File: config.mk
export PLATFORM = asap7
export DESIGN_NAME = mac_tx_arbiter
export DESIGN_NICKNAME = d
export VERILOG_FILES = /design/src/rtl/mac_tx_arbiter.sv
export SDC_FILE = /design/constraint.sdc
export NUM_CORES = 1
export LEC_CHECK = 0
export ABC_AREA = 1
export BUFFER_PORTS_ARGS = -buffer_cell BUFx2_ASAP7_75t_R
export CORE_UTILIZATION = 50
export CORNER = TC
export CTS_BUF_LIST = BUFx16f_ASAP7_75t_R
export DETAILED_ROUTE_END_ITERATION = 10
export HOLD_SLACK_MARGIN = 5.0
export PLACE_DENSITY = 0.8
export SYNTH_ARGS = -nofsm -noshare
export SYNTH_HDL_FRONTEND = slang
export SYNTH_SLANG_ARGS = --single-unit
File: constraint.sdc
# times in ps, capacitances in fF
create_clock -name s_user_clk -period 325 [get_ports s_user_clk]
set_input_delay 0 -clock s_user_clk [delete_from_list [all_inputs] [get_ports s_user_clk]]
set_output_delay 0 -clock s_user_clk [all_outputs]
set_load 5 [all_outputs]
File: src/rtl/mac_tx_arbiter.sv
// Two-port whole-packet round-robin arbiter feeding the teng_mac AXIS TX port.
// Each grant pushes the port ID into an in-order FIFO so MAC responses return to the sender.

module mac_tx_pkt_ctr #(
  parameter int CNT_W = 16
) (
  input  logic             s_user_clk,
  input  logic             r_global_rst,
  input  logic             inc,
  output logic [CNT_W-1:0] cnt
);
  always_ff @(posedge s_user_clk or negedge r_global_rst)
    if (!r_global_rst) cnt <= '0;
    else if (inc)      cnt <= cnt + 1'b1;
endmodule

module mac_tx_arbiter #(
  parameter int DATA_W    = 32,
  parameter int VLDB_W    = 2,
  parameter int RSP_DEPTH = 4,
  parameter int CNT_W     = 16
) (
  input  logic              s_user_clk,
  input  logic              r_global_rst,
  input  logic [DATA_W-1:0] s0_data_i,
  input  logic [VLDB_W-1:0] s0_vldb_i,
  input  logic              s0_valid_i,
  input  logic              s0_last_i,
  input  logic              s0_user_i,
  output logic              s0_ready_o,
  input  logic [DATA_W-1:0] s1_data_i,
  input  logic [VLDB_W-1:0] s1_vldb_i,
  input  logic              s1_valid_i,
  input  logic              s1_last_i,
  input  logic              s1_user_i,
  output logic              s1_ready_o,
  output logic [DATA_W-1:0] m_data_o,
  output logic [VLDB_W-1:0] m_vldb_o,
  output logic              m_valid_o,
  output logic              m_last_o,
  output logic              m_user_o,
  input  logic              m_ready_i,
  input  logic              tx_rsp_valid_i,
  input  logic              tx_status_i,
  output logic              s0_rsp_valid_o,
  output logic              s0_rsp_status_o,
  output logic              s1_rsp_valid_o,
  output logic              s1_rsp_status_o,
  output logic [CNT_W-1:0]  s0_pkt_cnt_o,
  output logic [CNT_W-1:0]  s1_pkt_cnt_o,
  output logic              rsp_orphan_o
);
  localparam int NUM_PORTS = 2;
  localparam int AW = $clog2(RSP_DEPTH);
  localparam int PW = AW + 1;

  typedef enum logic [1:0] {IDLE, GRANT0, GRANT1} state_t;

  logic [NUM_PORTS-1:0][DATA_W-1:0] s_data;
  logic [NUM_PORTS-1:0][VLDB_W-1:0] s_vldb;
  logic [NUM_PORTS-1:0]             s_valid, s_last, s_user, s_ready, done;
  logic [NUM_PORTS-1:0][CNT_W-1:0]  pkt_cnt;

  state_t          state, nxt;
  logic            rr, gsel, push, push_id, pop, head;
  logic [PW-1:0]   wr_ptr, rd_ptr;
  logic [RSP_DEPTH-1:0] id_mem;
  logic            fifo_empty, fifo_full;
  logic [NUM_PORTS-1:0] rsp_vld;
  logic            rsp_st;

  assign s_data  = {s1_data_i,  s0_data_i};
  assign s_vldb  = {s1_vldb_i,  s0_vldb_i};
  assign s_valid = {s1_valid_i, s0_valid_i};
  assign s_last  = {s1_last_i,  s0_last_i};
  assign s_user  = {s1_user_i,  s0_user_i};
  assign s0_ready_o = s_ready[0];
  assign s1_ready_o = s_ready[1];

  assign gsel       = (state == GRANT1);
  assign fifo_empty = (wr_ptr == rd_ptr);
  assign fifo_full  = (wr_ptr[AW] != rd_ptr[AW]) && (wr_ptr[AW-1:0] == rd_ptr[AW-1:0]);
  assign pop        = tx_rsp_valid_i && !fifo_empty;
  assign head       = id_mem[rd_ptr[AW-1:0]];

  always_ff @(posedge s_user_clk or negedge r_global_rst)
    if (!r_global_rst) begin
      state <= IDLE;
      rr    <= 1'b1;
    end else begin
      state <= nxt;
      if (push) rr <= push_id;
    end

  // Zero-latency pass-through of the granted port; idle drives all-zero.
  always_comb begin
    nxt       = state;
    push      = 1'b0;
    push_id   = 1'b0;
    done      = '0;
    s_ready   = '0;
    m_data_o  = '0;
    m_vldb_o  = '0;
    m_valid_o = 1'b0;
    m_last_o  = 1'b0;
    m_user_o  = 1'b0;
    case (state)
      IDLE:
        if (!fifo_full && (|s_valid)) begin
          push    = 1'b1;
          push_id = (&s_valid) ? ~rr : s_valid[1];
          nxt     = push_id ? GRANT1 : GRANT0;
        end
      GRANT0, GRANT1: begin
        m_data_o       = s_data[gsel];
        m_vldb_o       = s_vldb[gsel];
        m_valid_o      = s_valid[gsel];
        m_last_o       = s_last[gsel];
        m_user_o       = s_user[gsel];
        s_ready[gsel]  = m_ready_i;
        if (s_valid[gsel] && m_ready_i && s_last[gsel]) begin
          done[gsel] = 1'b1;
          nxt        = IDLE;
        end
      end
      default: nxt = IDLE;
    endcase
  end

  always_ff @(posedge s_user_clk or negedge r_global_rst)
    if (!r_global_rst) begin
      wr_ptr <= '0;
      rd_ptr <= '0;
      id_mem <= '0;
    end else begin
      if (push) begin
        id_mem[wr_ptr[AW-1:0]] <= push_id;
        wr_ptr <= wr_ptr + 1'b1;
      end
      if (pop) rd_ptr <= rd_ptr + 1'b1;
    end

  // Response demux: one-cycle pulse to the port at the FIFO head.
  always_ff @(posedge s_user_clk or negedge r_global_rst)
    if (!r_global_rst) begin
      rsp_vld      <= '0;
      rsp_st       <= 1'b0;
      rsp_orphan_o <= 1'b0;
    end else begin
      rsp_vld <= '0;
      if (pop) begin
        rsp_vld <= head ? 2'b10 : 2'b01;
        rsp_st  <= tx_status_i;
      end
      if (tx_rsp_valid_i && fifo_empty) rsp_orphan_o <= 1'b1;
    end

  assign s0_rsp_valid_o  = rsp_vld[0];
  assign s1_rsp_valid_o  = rsp_vld[1];
  assign s0_rsp_status_o = rsp_st & rsp_vld[0];
  assign s1_rsp_status_o = rsp_st & rsp_vld[1];

  for (genvar p = 0; p < NUM_PORTS; p++) begin : g_ctr
    mac_tx_pkt_ctr #(.CNT_W(CNT_W)) u_ctr (
      .s_user_clk  (s_user_clk),
      .r_global_rst(r_global_rst),
      .inc         (done[p]),
      .cnt         (pkt_cnt[p])
    );
  end

  assign s0_pkt_cnt_o = pkt_cnt[0];
  assign s1_pkt_cnt_o = pkt_cnt[1];
endmodule

==> qor.csv, run 1 <==
metric;value;unit
Remaining DRCs;0;
RePlAce Congestion;0.546;
drt initial violations;41;
worst skew pair latency;42;ps
LEAKAGE;52.1;nW
hold-fix buffers at CTS;9;
CP Max Fanout;39;
worst hold stages;4;
Ys Warns;1;
Rel. slew slack;55.8;%
GRT Resource Usage Total;9.28;%
Multi-input gate area;30.3;sq um
PwrDens;15900;mW/mm^2
Final Max Tran Viols;0;
Seq/Total Area, Yosys;34.9;%
Worst Tran Pin Value;141;ps
Final Skew;3.83;ps
gate count after technology mapping;385;
outcome;finished clean;
post-DR wirelength/cell;1.73;um
H-tree levels;2;
RSZ-0062 raised after global routing;no;
Root Buffer;BUFx16f;
CP Data Required Time;325;ps
post-CTS sizing;0;
CTS tree;done;
Setup CP Type;flop to output port;
Area Growth Syn to Fin;32.1;%
DR vias/cell;6.01;
num ports;155;
Yosys top cell by area;DFFASRHQNx1;
crit share post-route;94.8;%
Reg2Reg Depth;8;
I/O Buffers;154;
First-pass DRT Iterations;3;
top cells by area, synth;DFFASRHQNx1, AO22x1, XOR2x2;
cell area after synthesis;53.2;sq um
gr ovfl total;0;
final hold vios;0;
antenna cells;0;
core box area;102;sq um
startpoint types;flop;
first-pass GRT wire length;1850;um
Die Wd;12.3;um
worst hold start;s1_valid_i;
Max Freq;3.24;GHz
Yosys reg bits;49;
fill count;569;
Post-Route Setup TNS;0;ps
Finished Core Util;68.5;%
vias in the first global route;3910;
RR Endpoint;g_ctr[1].u_ctr.cnt[14];
Min-Delay Path Class;input pin to flop;
VDD IR-drop max;0.00723;V
max cap viols;0;
Avg Cell Area, Syn;0.138;sq um
FP Rows;37;
min Tclk post-route;308;ps
Worst Setup End Kind;output port;
Reg area;18.6;sq um
HPWL Detailed;959;um
Initial Util;51.9;%
Worst EP arrival;308;ps
full die area;152;sq um
Netlist cell types;32;
clock sink count;49;
post-synth top area share;34.9;%
Die Y;12.3;um
via count;4019;
R2R setup slack;19;ps
Worst-path clk slew;12;ps
Antenna Violating Nets Remaining;0;
fin nets;673;
Finish-stage setup viols;0;
hold endpoint;state[0];
Clock Path Buffers;2;
worst r2r src;state[0];
postcts setup bufs;0;
CTS buffer count;5;
DRT Wirelength;1160;um
largest net degree at the start of global routing;40;
share of layout cells above drive strength 1;41.5;%
[report_power, final]
group | switching [mW] | internal, mW
clock | 0.0741 | 0.111
combinational | 0.410 | 0.259
sequential | 0.0597 | 0.204
total | 0.544 | 0.575
[cell usage after synthesis, drive strengths merged]
cell type  number
AND4            3
AND2           15
OA22            1
NAND2          47
OR2             3
NOR2           51
TIEHI           1
AO22           35
NOR3            7
AO21            8
INV            60
OAI21          21
AND3            4
XNOR2           5
OA21            2
XOR2           30
AOI21          10
BUF            16
OR3             2
NAND3          15
DFFASRHQN      49
[area by class of cell]
cell class                 instances  share of cell area (%)
tap                               74                    3.07
inverter                          60                    3.90
sequential                        49                    26.4
clock inverter                     3                   0.374
clock buffer                       5                    2.28
timing repair buffer             170                    17.8
tie                               49                    3.05
multi-input combinational        259                    43.1
[worst max-delay path, stage by stage, from the launching register on]
cell and delay (ps):
DFFASRHQNx1 89, INVx4 20, NOR2x2 17, BUFx3 42
NOR2x1 23, INVx1 20, AND2x2 22, BUFx2 27
[cell usage in the layout, fill, tap and decap left out, types with 4 or more instances in the layout]
cell / count
BUFx2: 163
NOR3x1: 7
NOR2x2: 5
XOR2x2: 27
AOI21x1: 10
AO21x1: 7
INVx1: 57
TIEHIx1: 49
DFFASRHQNx1: 49
NAND2x2: 5
NAND2x1: 42
NOR2x1: 46
BUFx3: 7
AO22x1: 35
NAND3x1: 13
AND3x1: 4
AND2x2: 15
BUFx16f: 5
XNOR2x2: 5
OAI21x1: 21
[how the worst max path moves through the flow]
stage                        start                endpoint  slack [ps]  cells past startpoint
after floorplan           state[0]  g_ctr[1].u_ctr.cnt[14]          46                      7
after global placement    state[0]  g_ctr[1].u_ctr.cnt[14]          27                      8
after CTS                 state[0]                m_last_o          12                      7
after detailed placement  state[1]   g_ctr[1].u_ctr.cnt[9]          19                      8
after global routing      state[0]                m_last_o           2                      7
final                     state[0]               m_valid_o          17                      7
[sequential cells by signal, indices dropped and copies added, names as in the netlist]
register,count
rsp_orphan_o,1
wr_ptr,3
id_mem,4
state,2
rsp_st,1
rd_ptr,3
rr,1
g_ctr.u_ctr.cnt,32
rsp_vld,2
[kinds of logic (layout without fill, tap and decap cells)]
logic type	Yosys count	count (layout)	synth area share [%]
XOR/XNOR	35	35	10.6
buffers and inverters	76	238	8.03
AND/OR/NAND/NOR	147	147	28.9
flip-flops	49	49	34.9
other	1	49	0.0823
AO/OA/AOI/OAI	77	77	17.4
[through the flow]
step           cell area, sq um  total power [mW]  instances  hold WS (ps)  setup WS, ps
6_report                   70.3              1.12        669          12.1          16.8
2_1_floorplan              55.3             0.804        433         -26.7          45.7
5_1_grt                    70.3              1.16        669          11.5          1.82
3_5_place_dp               67.7             0.938        652          25.7          19.0
4_1_cts                    70.3              1.12        669          10.2          11.9
3_3_place_gp               67.7             0.928        652          25.4          27.1
[per-layer routing]
layer  track usage [%]  vias up  wire, um
M7                   0        -         0
M6                   0        0         0
M5                2.73        0        50
M4                3.81       61       194
M3                19.1      261       541
M2                19.7     2112       374
M1                   -     1585         -
Note: power is estimated with default switching activity, not from simulation.
==> inputs of run 2 (changes only) <==
--- a/config.mk
+++ b/config.mk
@@ -12,7 +12,7 @@
 export CTS_BUF_LIST = BUFx16f_ASAP7_75t_R
 export DETAILED_ROUTE_END_ITERATION = 10
 export HOLD_SLACK_MARGIN = 5.0
-export PLACE_DENSITY = 0.8
+export PLACE_DENSITY = 0.84
 export SYNTH_ARGS = -nofsm -noshare
 export SYNTH_HDL_FRONTEND = slang
 export SYNTH_SLANG_ARGS = --single-unit
==> run 2 against run 1 <==
Effect of this change: maximum frequency rose by 2.4%; via count rose by 0.62%; critical path depth rose by 1; combinational power rose by 2%; setup slack improved by 7.2 ps; largest cell class unchanged; largest power group unchanged.
==> qor.csv, run 2 (same netlist as run 1, synthesis figures left out) <==
metric;value;unit
outcome;finished clean;
drt initial violations;69;
Initial Util;51.9;%
Clock Path Buffers;2;
DRT Wirelength;1180;um
Finished Core Util;68.5;%
GRT M2 Usage;19.8;%
CP Data Required Time;346;ps
worst r2r src;state[1];
largest net degree at the start of global routing;40;
Max Freq;3.32;GHz
Worst-path clk slew;12;ps
FP Rows;37;
I/O Buffers;154;
Rel. slew slack;67.1;%
Reg2Reg Depth;8;
global routing usage on M3;19.4;%
min Tclk post-route;301;ps
post-DR wirelength/cell;1.76;um
Largest Register;g_ctr.u_ctr.cnt;
via count;4044;
crit share post-route;92.6;%
RSZ-0062 raised after global routing;no;
num ports;155;
M4 usage;3.28;%
vias in the first global route;3982;
worst skew pair latency;41;ps
most frequent cells in the layout;BUFx2, INVx1, DFFASRHQNx1, TIEHIx1, NOR2x1;
Die Wd;12.3;um
final hold vios;0;
max cap viols;0;
startpoint types;flop;
H-tree levels;2;
Root Buffer;BUFx16f;
core box area;102;sq um
CP Max Fanout;10;
Worst Setup End Kind;flop;
Post-Route Setup TNS;0;ps
most common cell after layout, fill and taps aside;BUFx2;
Worst EP arrival;322;ps
first-pass GRT wire length;1870;um
full die area;152;sq um
Min-Delay Path Class;input pin to async pin;
DR vias/cell;6.05;
antenna cells;0;
max reg flops;32;
CTS buffer count;5;
Remaining DRCs;0;
Worst Setup SP;state[1];
PwrDens;15900;mW/mm^2
Final Max Tran Viols;0;
worst hold slack;4.46;ps
post-CTS sizing;0;
share of layout cells above drive strength 1;41.2;%
Die Y;12.3;um
CTS tree;done;
Final Skew;3.00;ps
gr ovfl total;0;
Worst Tran Pin Value;105;ps
fin nets;672;
Area Growth Syn to Fin;32.1;%
gr busiest metal;M2;
top flop regs;g_ctr.u_ctr.cnt (32), id_mem (4);
LEAKAGE;52.3;nW
Finish-stage setup viols;0;
RePlAce Congestion;0.551;
Antenna Violating Nets Remaining;0;
First-pass DRT Iterations;2;
Setup CP Type;flop to flop;
GRT Resource Usage Total;9.40;%
HPWL Detailed;973;um
clock sink count;49;
VDD IR-drop max;0.00696;V
==> run 2: cell types whose count changed in the layout (fill, tap and decap cells not counted) <==
cell    previous run  this run
INVx6              1         0
INVx1             57        58
INVx3              1         2
INVx4              3         2
BUFx6f             0         2
BUFx3              7         6
BUFx2            163       161
==> run 2: power by group <==
group / total, mW / internal [mW] / switching (mW)
sequential: 0.260 / 0.204 / 0.0555
combinational: 0.681 / 0.263 / 0.418
clock: 0.177 / 0.109 / 0.0679
==> run 2: final cells by class <==
class / count / area (sq um)
Tap cell: 74 / 2.16
Tie cell: 49 / 2.14
Clock inverter: 3 / 0.175
Multi-Input combinational cell: 259 / 30.3
Clock buffer: 5 / 1.60
Sequential cell: 49 / 18.6
Timing Repair Buffer: 169 / 12.6
Fill cell: 533 / 32.3
Inverter: 60 / 2.74
==> run 2: timing repair <==
item / in CTS / in global routing
setup endpoints to repair: 0 / 1
endpoints found under the hold margin: 35 / 0
hold buffers: 7 / 0
setup buffers: 0 / 1
==> run 2: per-stage QoR <==
stage / area (sq um) / std cells / worst slack (ps) / power, mW
6_report: 70.2 / 668 / 24.0 / 1.12
5_1_grt: 70.2 / 668 / 11.1 / 1.16
4_1_cts: 70.1 / 667 / 10.0 / 1.12
3_5_place_dp: 67.8 / 652 / 18.5 / 0.940
3_3_place_gp: 67.8 / 652 / 27.4 / 0.929
2_1_floorplan: 55.3 / 433 / 45.7 / 0.804
==> run 2: metal layers <==
layer | wire (um) | vias to the layer above
M7 | 0 | -
M6 | 0 | 0
M5 | 79 | 0
M4 | 167 | 71
M3 | 561 | 285
M2 | 369 | 2101
M1 | - | 1587
==> run 2: critical path, cell delays in order, from the launching register on <==
cell and delay (ps):
DFFASRHQNx1 86, INVx4 22, NAND2x2 22, NAND2x2 12
NAND2x2 29, NAND3x2 35, BUFx3 38, NOR2x2 13
XOR2x1 21
==> run 2: final timing paths <==
kind | to | slack, ps
max | g_ctr[1].u_ctr.cnt[9] | 24
min | wr_ptr[1] | 4
max reg2reg | g_ctr[1].u_ctr.cnt[9] | 24
min reg2reg | g_ctr[0].u_ctr.cnt[3] | 63
max in group asynchronous | rsp_orphan_o | 238
min in group s_user_clk | state[0] | 11
